[config.mk]
export PLATFORM = ihp-sg13g2
export DESIGN_NAME = command_encoder
export DESIGN_NICKNAME = d
export VERILOG_FILES = /design/src/rtl/command_encoder_pkg.sv /design/src/rtl/command_encoder_frame_packer.sv /design/src/rtl/command_encoder.sv
export SDC_FILE = /design/constraint.sdc
export NUM_CORES = 1
export LEC_CHECK = 0
export ABC_CLOCK_PERIOD_IN_PS = 4700
export BUFFER_PORTS_ARGS = -buffer_cell sg13g2_buf_2
export CORE_AREA = 20 20 157 160
export CTS_BUF_LIST = sg13g2_buf_16
export CTS_CLUSTER_DIAMETER = 50
export DETAILED_ROUTE_END_ITERATION = 8
export DIE_AREA = 0 0 177 180
export MAX_ROUTING_LAYER = Metal4
export PLACE_DENSITY = 0.87
export REMOVE_ABC_BUFFERS = 1
export SETUP_SLACK_MARGIN = 0.4
export SYNTH_ARGS = -nofsm -noshare
export SYNTH_HDL_FRONTEND = slang
export SYNTH_SLANG_ARGS = --single-unit
[constraint.sdc]
create_clock -name clk -period 4.7 [get_ports clk]
set_input_delay 0.94 -clock clk [delete_from_list [all_inputs] [get_ports clk]]
set_output_delay 0.94 -clock clk [all_outputs]
set_load 0.01 [all_outputs]
[src/rtl/command_encoder_pkg.sv]
// command_encoder_pkg: opcodes, frame geometry and format decode shared by encoder and control unit
package command_encoder_pkg;

    localparam int CMD_MAX_FRAME_BYTES = 7;
    localparam int BLOCK_INSTR_WIDTH = 32;
    localparam int FRAME_BITS = 8 * CMD_MAX_FRAME_BYTES;

    localparam logic [7:0] CMD_WRITE_BLOCK_INSTR = 8'h10;
    localparam logic [7:0] CMD_WRITE_BLOCK_REG_0 = 8'h11;
    localparam logic [7:0] CMD_WRITE_BLOCK_REG_1 = 8'h12;
    localparam logic [7:0] CMD_UPDATE_BLOCK_REG_0 = 8'h13;
    localparam logic [7:0] CMD_UPDATE_BLOCK_REG_1 = 8'h14;
    localparam logic [7:0] CMD_ALLOC_DELAY = 8'h20;
    localparam logic [7:0] CMD_SET_INPUT_GAIN = 8'h30;
    localparam logic [7:0] CMD_SET_OUTPUT_GAIN = 8'h31;
    localparam logic [7:0] CMD_SWAP_PIPELINES = 8'h40;
    localparam logic [7:0] CMD_RESET_PIPELINE = 8'h41;
    localparam logic [7:0] CMD_COMMIT_REG_UPDATES = 8'h42;

    typedef enum logic [1:0] {ST_IDLE, ST_SEND, ST_GAP} state_t;

    typedef enum logic [2:0] {FMT_NONE, FMT_INSTR, FMT_REG, FMT_DELAY, FMT_GAIN, FMT_BARE} frame_fmt_t;

    // Block index needs a second byte once it no longer fits in eight bits
    function automatic int block_bytes(input int n_blocks);
        return (n_blocks > 256) ? 2 : 1;
    endfunction

    function automatic int data_bytes(input int data_width);
        return (data_width == 24) ? 3 : 2;
    endfunction

    function automatic frame_fmt_t cmd_format(input logic [7:0] cmd);
        case (cmd)
            CMD_WRITE_BLOCK_INSTR: return FMT_INSTR;
            CMD_WRITE_BLOCK_REG_0,
            CMD_WRITE_BLOCK_REG_1,
            CMD_UPDATE_BLOCK_REG_0,
            CMD_UPDATE_BLOCK_REG_1: return FMT_REG;
            CMD_ALLOC_DELAY: return FMT_DELAY;
            CMD_SET_INPUT_GAIN,
            CMD_SET_OUTPUT_GAIN: return FMT_GAIN;
            CMD_SWAP_PIPELINES,
            CMD_RESET_PIPELINE,
            CMD_COMMIT_REG_UPDATES: return FMT_BARE;
            default: return FMT_NONE;
        endcase
    endfunction

endpackage

[src/rtl/command_encoder_frame_packer.sv]
// command_frame_packer: maps a request onto a left-aligned, MSB-first byte frame and its length
module command_frame_packer
    import command_encoder_pkg::*;
#(
    parameter int n_blocks = 256,
    parameter int data_width = 16
) (
    input  logic [7:0]                   req_command,
    input  logic [$clog2(n_blocks)-1:0]  req_block,
    input  logic [BLOCK_INSTR_WIDTH-1:0] req_instr,
    input  logic [data_width-1:0]        req_data,
    input  logic [23:0]                  req_delay_size,
    input  logic [23:0]                  req_init_delay,
    output logic [FRAME_BITS-1:0]        frame,
    output logic [2:0]                   length,
    output logic                         known
);

    localparam int bb = block_bytes(n_blocks);
    localparam int db = data_bytes(data_width);
    localparam logic [FRAME_BITS-1:0] data_mask = (FRAME_BITS'(1) << (8 * db)) - FRAME_BITS'(1);

    logic [FRAME_BITS-1:0] head;
    logic [FRAME_BITS-1:0] blk;
    logic [FRAME_BITS-1:0] dat;
    frame_fmt_t fmt;

    // Opcode always leads; following fields are shifted into place just below it
    always_comb begin
        fmt = cmd_format(req_command);
        head = {req_command, {(FRAME_BITS - 8){1'b0}}};
        blk = FRAME_BITS'(req_block);
        dat = FRAME_BITS'(req_data) & data_mask;
        frame = '0;
        length = 3'd0;
        known = 1'b1;
        case (fmt)
            FMT_INSTR: begin
                frame = head | (blk << (48 - 8 * bb)) | (FRAME_BITS'(req_instr) << (16 - 8 * bb));
                length = 3'(5 + bb);
            end
            FMT_REG: begin
                frame = head | (blk << (48 - 8 * bb)) | (dat << (48 - 8 * bb - 8 * db));
                length = 3'(1 + bb + db);
            end
            FMT_DELAY: begin
                frame = {req_command, req_delay_size, req_init_delay};
                length = 3'd7;
            end
            FMT_GAIN: begin
                frame = head | (dat << (48 - 8 * db));
                length = 3'(1 + db);
            end
            FMT_BARE: begin
                frame = head;
                length = 3'd1;
            end
            default: known = 1'b0;
        endcase
    end

endmodule

[src/rtl/command_encoder.sv]
// command_encoder: serialises host command requests into control-unit byte frames over valid/next
module command_encoder
    import command_encoder_pkg::*;
#(
    parameter int n_blocks = 256,
    parameter int data_width = 16,
    parameter int timeout_cycles = 65535
) (
    input  logic                         clk,
    input  logic                         reset,
    input  logic                         req_valid,
    output logic                         req_ready,
    input  logic [7:0]                   req_command,
    input  logic [$clog2(n_blocks)-1:0]  req_block,
    input  logic [BLOCK_INSTR_WIDTH-1:0] req_instr,
    input  logic [data_width-1:0]        req_data,
    input  logic [23:0]                  req_delay_size,
    input  logic [23:0]                  req_init_delay,
    output logic [7:0]                   out_byte,
    output logic                         out_valid,
    input  logic                         out_next,
    output logic                         done,
    output logic                         timeout,
    output logic                         invalid,
    output logic                         busy,
    output logic [15:0]                  bytes_sent
);

    localparam int tw = (timeout_cycles > 1) ? $clog2(timeout_cycles) : 1;
    localparam logic [tw-1:0] to_last = tw'(timeout_cycles - 1);

    state_t state;
    logic [FRAME_BITS-1:0] frame;
    logic [FRAME_BITS-1:0] shift_reg;
    logic [2:0] length;
    logic [2:0] remaining;
    logic known;
    logic [tw-1:0] wait_cnt;

    command_frame_packer #(
        .n_blocks(n_blocks),
        .data_width(data_width)
    ) packer (
        .req_command(req_command),
        .req_block(req_block),
        .req_instr(req_instr),
        .req_data(req_data),
        .req_delay_size(req_delay_size),
        .req_init_delay(req_init_delay),
        .frame(frame),
        .length(length),
        .known(known)
    );

    // Frame FSM: accept in IDLE, hand bytes out on each out_next, one GAP cycle after a full frame
    always_ff @(posedge clk) begin
        if (reset) begin
            state <= ST_IDLE;
            shift_reg <= '0;
            remaining <= 3'd0;
            wait_cnt <= '0;
            req_ready <= 1'b0;
            out_byte <= 8'd0;
            out_valid <= 1'b0;
            done <= 1'b0;
            timeout <= 1'b0;
            invalid <= 1'b0;
            busy <= 1'b0;
            bytes_sent <= 16'd0;
        end else begin
            done <= 1'b0;
            timeout <= 1'b0;
            invalid <= 1'b0;
            case (state)
                ST_IDLE: begin
                    req_ready <= 1'b1;
                    if (req_valid && req_ready) begin
                        if (known) begin
                            state <= ST_SEND;
                            shift_reg <= frame;
                            remaining <= length;
                            out_byte <= frame[FRAME_BITS-1 -: 8];
                            out_valid <= 1'b1;
                            busy <= 1'b1;
                            req_ready <= 1'b0;
                            wait_cnt <= '0;
                        end else begin
                            invalid <= 1'b1;
                        end
                    end
                end
                ST_SEND: begin
                    if (out_next) begin
                        bytes_sent <= bytes_sent + 16'd1;
                        shift_reg <= shift_reg << 8;
                        remaining <= remaining - 3'd1;
                        wait_cnt <= '0;
                        if (remaining == 3'd1) begin
                            out_valid <= 1'b0;
                            done <= 1'b1;
                            state <= ST_GAP;
                        end else begin
                            out_byte <= shift_reg[FRAME_BITS-9 -: 8];
                        end
                    end else if (timeout_cycles != 0 && wait_cnt == to_last) begin
                        out_valid <= 1'b0;
                        timeout <= 1'b1;
                        busy <= 1'b0;
                        req_ready <= 1'b1;
                        state <= ST_IDLE;
                    end else begin
                        wait_cnt <= wait_cnt + 1'b1;
                    end
                end
                ST_GAP: begin
                    state <= ST_IDLE;
                    busy <= 1'b0;
                    req_ready <= 1'b1;
                end
                default: state <= ST_IDLE;
            endcase
        end
    end

endmodule

==> results of run 1 <==
==> worst max-delay path by stage <==
stage | slack (ns) | end | cells past startpoint | from
2_1_floorplan | 1.39 | shift_reg[10] | 6 | req_command[2]
6_report | 1.87 | shift_reg[3] | 11 | req_command[4]
5_1_grt | 1.75 | shift_reg[7] | 11 | req_command[4]
3_5_place_dp | 1.71 | shift_reg[3] | 11 | req_command[4]
4_1_cts | 1.94 | shift_reg[3] | 11 | req_command[4]
3_3_place_gp | 1.84 | shift_reg[2] | 11 | req_command[4]
==> cell families (layout without fill, tap and decap cells) <==
logic type | count (synthesis) | in the layout | synth area share
and+or+nand+nor | 313 | 313 | 0.255
AOI/OAI and AO/OA | 223 | 223 | 0.203
DFF | 99 | 99 | 0.439
buffers and inverters | 99 | 276 | 0.0670
xor gates and xnor gates | 22 | 22 | 0.0289
muxes | 4 | 4 | 0.00657
other | 1 | 99 | 0.000657
==> where the power goes <==
group | total, uW | switching [uW] | internal (uW)
Clock | 800 | 270 | 530
Sequential | 1150 | 2.65 | 1150
Combinational | 103 | 62.3 | 40.8
==> routing by layer <==
layer   track usage  vias to the layer above  part of all wire
Metal1            -                     3201                 -
Metal2        0.283                     2933              0.50
Metal3        0.169                      271              0.43
Metal4      0.00474                        0             0.067
Metal5            -                        -                 0
==> layout by cell type (no fill, tap or decap), types with 4 or more instances in the layout <==
cell type,n
buf_2,145
dfrbpq_1,99
tiehi,99
nand2_1,75
buf_1,74
a21oi_1,73
o21ai_1,71
nor2_1,63
nand3_1,47
a22oi_1,46
inv_1,40
and2_1,26
a21o_1,26
nand4_1,23
nor3_1,17
buf_16,17
nor4_1,12
xor2_1,11
xnor2_1,11
nand2b_1,10
or3_1,8
a221oi_1,7
and4_1,6
and3_1,6
or4_1,6
or2_1,5
mux2_1,4
==> cells in the mapped netlist <==
library cell	instances	area share
dfrbpq_1	99	0.44
nand2_1	75	0.049
a21oi_1	73	0.060
o21ai_1	71	0.058
nor2_1	63	0.041
buf_1	58	0.038
nand3_1	47	0.039
a22oi_1	46	0.045
inv_1	27	0.013
a21o_1	26	0.030
and2_1	26	0.021
nand4_1	23	0.023
nor3_1	17	0.014
nor4_1	12	0.012
xnor2_1	11	0.014
xor2_1	11	0.014
nand2b_1	10	0.0082
buf_2	9	0.0074
or3_1	8	0.0092
a221oi_1	7	0.0092
and3_1	6	0.0069
and4_1	6	0.0079
or4_1	6	0.0079
or2_1	5	0.0041
mux2_1	4	0.0066
buf_4	3	0.0039
buf_8	2	0.0043
nand3b_1	2	0.0023
nor2b_1	2	0.0016
nor3_2	2	0.0030
nor4_2	2	0.0039
nor2_2	1	0.00099
tiehi	1	0.00066
==> area by class of cell <==
class | instances | area (sq um)
Fill cell | 858 | 4760
Sequential cell | 99 | 4850
Tie cell | 99 | 719
Timing Repair Buffer | 219 | 1850
Clock inverter | 13 | 70.8
Inverter | 27 | 147
Multi-Input combinational cell | 562 | 5450
Clock buffer | 17 | 771
==> stage by stage <==
stage | setup WS [ns] | total power [uW] | instance area [sq um] | cells | utilization
floorplan | 1.39 | 1200 | 11200 | 787 | -
global placement | 1.84 | 1250 | 13000 | 1006 | 0.699
detailed placement | 1.71 | 1260 | 13000 | 1006 | 0.699
CTS | 1.94 | 2060 | 13900 | 1036 | 0.744
global route | 1.75 | 2100 | 13900 | 1036 | 0.744
finish | 1.87 | 2050 | 13900 | 1036 | 0.744
==> critical path: cells and delay by family <==
kind | cells | cell delay [ns]
AND/OR/NAND/NOR | 4 | 0.95
buffers and inverters | 5 | 0.78
AO/OA/AOI/OAI | 2 | 0.24
==> flow_summary.yaml, run 1 <==
yosys:
  yosys.cell_types.count: 33
  syn_area_sq_um: 11000
  ys_seq_area_frac: 0.439
  postSynthAreaPerCell_sq_um: 14.5
  synth_seq_cells: 99
  ys_warn_count: 1
  netlist_instances: 761
floorplan:
  start_util: 0.593
  core_sq_um: 18600
  dieHeight_microns: 180
  tapCellCount: 0
  ios: 146
  num_rows: 36
  die-area_sq_um: 31900
  die_x_microns: 177
global_routing:
  gr-total-overflow: 0
  track_usage: 0.154
  grt_pass1_vias: 6333
  antenna_found_initial: 0
  grt_pass1_wl_mm: 41.0
  grt_max_degree: 17
cts:
  cts.clk_slew.worst_paths_ns: 0.03
  cts.path.max_buffers: 2
  cts_num_sinks: 99
  cts-root-buf: "buf_16"
  hold_buffers: 0
  cts-htree-levels: 4
  cts_tree: "done"
  postCtsSetupBuffers: 0
  cts_resized: 0
  insertion_delay_ns: 0.22
  numCtsBuffers: 17
drt:
  vias_per_cell: 6.18
  first_pass_iters: 5
  drcViolationCount: 0
  wl_mm: 27.0
  metal2_length_mm: 13.5
  wl_metal4_mm: 1.81
  postRouteAntennaNets: 0
  avgRoutedWirePerCell_microns: 26.0
  dr.first_iter.drc_count: 447
  vias: 6405
  dr_wl_metal3_mm: 11.7
final_layout:
  diodes: 0
  areaGrowthSynthToFinish_pct: 25.5
  fin_nets: 1141
  final_layout_size_suffix_gt1_frac: 0.161
  largest_reg_flops: 48
place:
  gp_congestion: 0.754
  place_hpwl_mm: 20.7
  io_buffer_count: 145
hold_path:
  holdPathEnd: "shift_reg[45]"
  hp-class: "flop to flop"
  hold_start: "shift_reg[45]"
  hold-path-cell-count: 2
sta:
  drv_fanout: 1
  whs_ns: 0.283
  min_period_ns: 2.83
  hold_viol_final: 0
  drv_slew: 0
  relSlewSlack: 0.680
  rsz0062_at_grt: "false"
  tightest_slew_ns: 0.801
  setup-tns-final_ns: 0
  setup_viol: 0
  fin_skew_ns: 0.0133
  max_freq_mhz: 354
  min_period_over_period: 0.602
power:
  leakage_uw: 0.378
  ir_drop_uv: 3620
  powerDensity_nw_per_um2: 148
critical_path:
  slowest_delay_ns: 0.40
  critical_path.startpoint_type: "primary input"
  cp_cell_sequence: "buf_2, buf_1, nor2b_1, nand4_1, nand3_1, o21ai_1, buf_1, buf_1, buf_1, and2_1, a21o_1"
  cp_max_fo: 8
  rrSetupSlack_ns: 2.68
  path_class: "primary input to flop"
  r2r-start: "state[0]"
  cp-end-kind: "flop"
  cp.required_ns: 4.79
  cp.arrival_ns: 2.92
  crit_top_cell: "buf_1"
  rr_endpoint: "shift_reg[18]"
  rr_worst_depth: 10
  crit_slowest_cell: "nand4_1"
outcome:
  violations: "fanout limit"
  status: "complete, but fails checks"
flow_run:
  drv_cap: 0
No activity file was read; power rests on OpenSTA's default activity.
==> run 2: changes to the inputs <==
--- a/config.mk
+++ b/config.mk
@@ -5,15 +5,15 @@
 export SDC_FILE = /design/constraint.sdc
 export NUM_CORES = 1
 export LEC_CHECK = 0
-export ABC_CLOCK_PERIOD_IN_PS = 4700
+export ABC_CLOCK_PERIOD_IN_PS = 2800
 export BUFFER_PORTS_ARGS = -buffer_cell sg13g2_buf_2
-export CORE_AREA = 20 20 157 160
+export CORE_AREA = 20 20 162 165
 export CTS_BUF_LIST = sg13g2_buf_16
 export CTS_CLUSTER_DIAMETER = 50
 export DETAILED_ROUTE_END_ITERATION = 8
-export DIE_AREA = 0 0 177 180
+export DIE_AREA = 0 0 182 185
 export MAX_ROUTING_LAYER = Metal4
-export PLACE_DENSITY = 0.87
+export PLACE_DENSITY = 0.81
 export REMOVE_ABC_BUFFERS = 1
 export SETUP_SLACK_MARGIN = 0.4
 export SYNTH_ARGS = -nofsm -noshare
==> constraint.sdc (replaced) <==
create_clock -name clk -period 2.8 [get_ports clk]
set_input_delay 0.56 -clock clk [delete_from_list [all_inputs] [get_ports clk]]
set_output_delay 0.56 -clock clk [all_outputs]
set_load 0.01 [all_outputs]
==> run 2 against run 1 <==
Compared with the run above: the run still ends with fanout limit unresolved; global-route usage down 0.47 points; combinational power up 67%; setup slack worse by 1.1 ns; cell count up 0.39%; design area up 0.25%; clock-buffer cell count unchanged; critical endpoint is now shift_reg[36]; largest power group unchanged.
==> flow_summary.yaml, run 2 (same netlist as run 1, synthesis figures left out) <==
outcome:
  status: "complete, but fails checks"
  violations: "fanout limit"
global_routing:
  grt_pass1_vias: 6339
  antenna_found_initial: 0
  track_usage: 0.149
  gr-total-overflow: 0
  grt_pass1_wl_mm: 41.5
  grt_max_degree: 17
power:
  pwr-share-clk: 0.391
  power_switching_uw: 565
  p_int_uw: 2880
  powerDensity_nw_per_um2: 248
  leakage_uw: 0.437
  p_comb_frac: 0.050
  p_seq_frac: 0.559
  p_sw_frac: 0.164
  ir_drop_uv: 9850
place:
  io_buffer_count: 145
  gp_congestion: 0.759
  placed_cell_area_sq_um: 13100
  dp.cells: 1010
  place_hpwl_mm: 20.9
  pre_cts_ws_ns: 0.580
sta:
  setup_viol: 0
  setup-tns-final_ns: 0
  drv_fanout: 1
  max_freq_mhz: 491
  hold_viol_final: 0
  tightest_slew_ns: 0.651
  fin_ws_ns: 0.762
  relSlewSlack: 0.741
  drv_slew: 0
  fin_skew_ns: 0.0114
  min_period_over_period: 0.728
  min_period_ns: 2.04
  rsz0062_at_grt: "false"
flow_run:
  drv_cap: 0
drt:
  wl_mm: 26.6
  dr_wl_metal3_mm: 12.1
  top_layer_used: "Metal4"
  first_pass_iters: 5
  postRouteAntennaNets: 0
  wl_metal4_mm: 1.46
  vias_per_cell: 6.00
  drcViolationCount: 0
  vias: 6237
  dr.first_iter.drc_count: 333
  metal2_length_mm: 13.0
  avgRoutedWirePerCell_microns: 25.6
cts:
  cts.path.max_buffers: 2
  hold_buffers: 0
  cts.clk_slew.worst_paths_ns: 0.03
  numCtsBuffers: 17
  cts-htree-levels: 4
  postCtsSetupBuffers: 0
  cts_resized: 0
  insertion_delay_ns: 0.22
  cts_num_sinks: 99
  cts-root-buf: "buf_16"
  cts_tree: "done"
final_layout:
  layout_common_cells: "buf_2 (148), dfrbpq_1 (99), tiehi (99)"
  diodes: 0
  register_area_sq_um: 4850
  fin_cells: 1040
  fin_nets: 1145
  areaGrowthSynthToFinish_pct: 25.8
  final_layout_size_suffix_gt1_frac: 0.163
  final_common_cell: "buf_2"
  design_area_sq_um: 13900
  multi_input_area_sq_um: 5450
  largest_reg_flops: 48
  n_fill_cell: 993
floorplan:
  dieHeight_microns: 185
  start_util: 0.558
  num_rows: 37
  ios: 146
  die-area_sq_um: 33700
  tapCellCount: 0
  die_x_microns: 182
  core_sq_um: 19800
critical_path:
  cp.arrival_ns: 2.12
  cp_max_fo: 8
  startpoint: "req_command[3]"
  rrSetupSlack_ns: 1.07
  r2r-start: "state[0]"
  cp-end-kind: "flop"
  rr_worst_depth: 9
  rr_endpoint: "shift_reg[26]"
  cp-endpoint: "shift_reg[36]"
  critical_path.startpoint_type: "primary input"
  path_class: "primary input to flop"
  cp.required_ns: 2.88
hold_path:
  hp-class: "flop to flop"
==> run 2: cell count changes in the layout (fill, tap and decap cells not counted) <==
cell and change:
buf_1 +1, buf_2 +3
==> run 2: layout make-up <==
| type | instances | share of cell area |
|---|---|---|
| Clock inverter | 13 | 0.00509 |
| Sequential cell | 99 | 0.349 |
| Clock buffer | 17 | 0.0555 |
| Inverter | 27 | 0.0106 |
| Timing Repair Buffer | 223 | 0.136 |
| Multi-Input combinational cell | 562 | 0.392 |
| Tie cell | 99 | 0.0517 |
==> run 2: worst max-delay path: stages <==
cell and delay [ns]:
buf_2 0.10, or3_1 0.20, or3_1 0.18, a22oi_1 0.22
o21ai_1 0.21, buf_1 0.15, buf_1 0.14, buf_1 0.16
a21o_1 0.14, a21oi_1 0.06
==> run 2: through the flow <==
| stage | hold WS (ns) | power (uW) | util |
|---|---|---|---|
| after floorplan | 0.263 | 2010 | - |
| after global placement | 0.272 | 2110 | 0.659 |
| after detailed placement | 0.278 | 2110 | 0.659 |
| after CTS | 0.285 | 3460 | 0.702 |
| after global routing | 0.297 | 3540 | 0.702 |
| final | 0.281 | 3450 | 0.702 |
==> run 2: worst min path at each step <==
stage                               end  slack [ns]     startpoint  cells past startpoint
final                     shift_reg[12]        0.28  shift_reg[12]                      2
after global routing      shift_reg[22]        0.30  shift_reg[14]                      2
after CTS                 shift_reg[17]        0.29  shift_reg[17]                      2
after global placement    shift_reg[15]        0.27  shift_reg[15]                      2
after detailed placement  shift_reg[17]        0.28  shift_reg[17]                      2
after floorplan           shift_reg[46]        0.26  shift_reg[46]                      2
==> run 2: routing by layer <==
| layer | vias up | GRT usage |
|---|---|---|
| Metal5 | - | - |
| Metal4 | 0 | 0.00814 |
| Metal3 | 270 | 0.170 |
| Metal2 | 2753 | 0.261 |
| Metal1 | 3214 | - |
==> run 2: power by group through the flow <==
| stage | combinational [uW] | sequential, uW | clock [uW] |
|---|---|---|---|
| 6_report | 172 | 1930 | 1350 |
| 2_1_floorplan | 63.4 | 1940 | 0 |
| 4_1_cts | 167 | 1930 | 1370 |
| 3_5_place_dp | 166 | 1940 | 0 |
| 3_3_place_gp | 163 | 1940 | 0 |
| 5_1_grt | 189 | 1930 | 1420 |
==> run 3: changes to the inputs <==
--- a/config.mk
+++ b/config.mk
@@ -5,15 +5,15 @@
 export SDC_FILE = /design/constraint.sdc
 export NUM_CORES = 1
 export LEC_CHECK = 0
-export ABC_CLOCK_PERIOD_IN_PS = 2800
+export ABC_CLOCK_PERIOD_IN_PS = 1800
 export BUFFER_PORTS_ARGS = -buffer_cell sg13g2_buf_2
-export CORE_AREA = 20 20 162 165
+export CORE_AREA = 20 20 169 172
 export CTS_BUF_LIST = sg13g2_buf_16
 export CTS_CLUSTER_DIAMETER = 50
 export DETAILED_ROUTE_END_ITERATION = 8
-export DIE_AREA = 0 0 182 185
+export DIE_AREA = 0 0 189 192
 export MAX_ROUTING_LAYER = Metal4
-export PLACE_DENSITY = 0.81
+export PLACE_DENSITY = 0.78
 export REMOVE_ABC_BUFFERS = 1
 export SETUP_SLACK_MARGIN = 0.4
 export SYNTH_ARGS = -nofsm -noshare
==> constraint.sdc (replaced) <==
create_clock -name clk -period 1.8 [get_ports clk]
set_input_delay 0.36 -clock clk [delete_from_list [all_inputs] [get_ports clk]]
set_output_delay 0.36 -clock clk [all_outputs]
set_load 0.01 [all_outputs]
==> run 3 against run 2 <==
Compared with the run above: the run still ends with fanout limit unresolved; utilization decreased by 0.76 points; first-iteration DRC count decreased by 12%; critical path depth decreased by 2; setup slack got worse by 0.38 ns; sequential power increased by 55%; die area increased by 7.8%; wire length increased by 6.2%; critical path type unchanged; largest cell class unchanged; highest routed layer unchanged.
==> flow_summary.yaml, run 3 (same netlist as run 1, synthesis figures left out) <==
outcome:
  status: "complete, but fails checks"
  violations: "fanout limit"
drt:
  avgRoutedWirePerCell_microns: 25.4
  postRouteAntennaNets: 0
  wl_mm: 28.2
  dr.first_iter.drc_count: 293
  vias: 6562
  drcViolationCount: 0
  vias_per_cell: 5.90
  first_pass_iters: 5
critical_path:
  cp.arrival_ns: 1.50
  cp_cell_sequence: "buf_16, or3_1, or3_1, a22oi_1, o21ai_1, or2_2, buf_8, o21ai_1"
  cp-end-kind: "flop"
  path_class: "primary input to flop"
  r2r-start: "state[1]"
  cp-endpoint: "shift_reg[20]"
  slowest_delay_ns: 0.27
  crit_slowest_cell: "or2_2"
  rrSetupSlack_ns: 0.44
  rr_worst_depth: 9
  rr_endpoint: "wait_cnt[13]"
  startpoint: "req_command[2]"
  cp_max_fo: 8
  critical_path.startpoint_type: "primary input"
  cp.required_ns: 1.88
final_layout:
  largest_reg_flops: 48
  final_common_cell: "buf_2"
  layout_common_cells: "buf_2 (178), tiehi (99), dfrbpq_1 (97)"
  diodes: 0
  design_area_sq_um: 15200
  areaGrowthSynthToFinish_pct: 37.8
  final_layout_size_suffix_gt1_frac: 0.234
  fin_nets: 1218
  n_fill_cell: 1048
power:
  p_int_uw: 4530
  p_comb_frac: 0.062
  ir_drop_uv: 20200
  p_seq_frac: 0.555
  p_sw_frac: 0.161
  power_switching_uw: 871
  leakage_uw: 0.519
  powerDensity_nw_per_um2: 355
  pwr-share-clk: 0.383
global_routing:
  antenna_found_initial: 0
  gr-total-overflow: 0
  grt_pass1_wl_mm: 41.4
  track_usage: 0.139
  grt_pass1_vias: 6400
  grt_max_degree: 17
floorplan:
  num_rows: 39
  ios: 146
  core_sq_um: 21900
  dieHeight_microns: 192
  start_util: 0.504
  die-area_sq_um: 36300
  die_x_microns: 189
  tapCellCount: 0
cts:
  cts.clk_slew.worst_paths_ns: 0.03
  cts-htree-levels: 4
  cts.path.max_buffers: 2
  cts_num_sinks: 99
  cts-root-buf: "buf_16"
  cts_tree: "done"
  hold_buffers: 0
  numCtsBuffers: 17
  insertion_delay_ns: 0.22
sta:
  drv_fanout: 1
  fin_skew_ns: 0.00397
  relSlewSlack: 0.898
  min_period_ns: 1.42
  setup_viol: 0
  setup-tns-final_ns: 0
  tightest_slew_ns: 0.256
  hold_viol_final: 0
  drv_slew: 0
  rsz0062_at_grt: "true"
  min_period_over_period: 0.786
  max_freq_mhz: 707
place:
  placed_cell_area_sq_um: 13400
  place_hpwl_mm: 21.4
  gp_congestion: 0.749
  io_buffer_count: 145
hold_path:
  hp-class: "flop to flop"
flow_run:
  drv_cap: 0
[run 3: changes by cell type in the layout (fill, tap and decap cells not counted), moves of 7 or more]
cell / delta
buf_2: +30
buf_8: +18
buf_4: +11
buf_1: +8
a21oi_1: -7
a21oi_2: +7
nor4_1: -7
nor4_2: +7
[run 3: power groups by stage]
stage          Combinational, uW  Clock (uW)  Sequential (uW)
3_5_place_dp                 268           0             3020
6_report                     333        2070             3000
5_1_grt                      360        2190             3000
4_1_cts                      286        2100             3000
2_1_floorplan               98.5           0             3020
3_3_place_gp                 267           0             3020
[run 3: worst min-delay path by stage]
stage                       start            end  slack [ns]  cells after the start
global route        shift_reg[14]  shift_reg[14]        0.31                      2
global placement    shift_reg[11]  shift_reg[11]        0.27                      2
finish               shift_reg[8]   shift_reg[8]        0.28                      2
floorplan           shift_reg[46]  shift_reg[46]        0.26                      2
CTS                 shift_reg[11]  shift_reg[11]        0.28                      2
detailed placement  shift_reg[10]  shift_reg[10]        0.28                      2
[run 3: layout make-up]
cell class	count	area, sq um	area share
multi-input combinational	562	5590	0.367
sequential	99	4850	0.319
timing repair buffer	296	3070	0.202
clock buffer	17	771	0.0507
tie	99	719	0.0472
inverter	27	149	0.00977
clock inverter	13	70.8	0.00465
[run 3: routing by layer]
layer | track usage | vias to the layer above | wire (microns)
Metal1 | - | 3367 | -
Metal2 | 0.252 | 2970 | 14300
Metal3 | 0.158 | 225 | 12400
Metal4 | 0.00137 | 0 | 1500
Metal5 | - | - | 0
[run 3: worst max-delay path, delay by kind of cell]
family	cells	cell delay [ns]
AOI/OAI and AO/OA	3	0.36
buffers and inverters	2	0.19
and+or+nand+nor	3	0.58
[run 3: repair_timing]
item	4_1_cts	5_1_grt
setup buffers	16	23
setup endpoints to repair	76	82
gates resized for setup	29	93
pin swaps	10	57
[run 3: through the flow]
| step | hold WS, ns | worst slack (ns) | cells | util | total power (uW) |
|---|---|---|---|---|---|
| finish | 0.285 | 0.385 | 1113 | 0.694 | 5400 |
| global route | 0.307 | 0.320 | 1113 | 0.694 | 5550 |
| CTS | 0.285 | 0.395 | 1090 | 0.659 | 5390 |
| detailed placement | 0.278 | 0.0388 | 1044 | 0.609 | 3290 |
| global placement | 0.272 | 0.0524 | 1044 | 0.609 | 3290 |
| floorplan | 0.263 | -0.930 | 787 | - | 3120 |
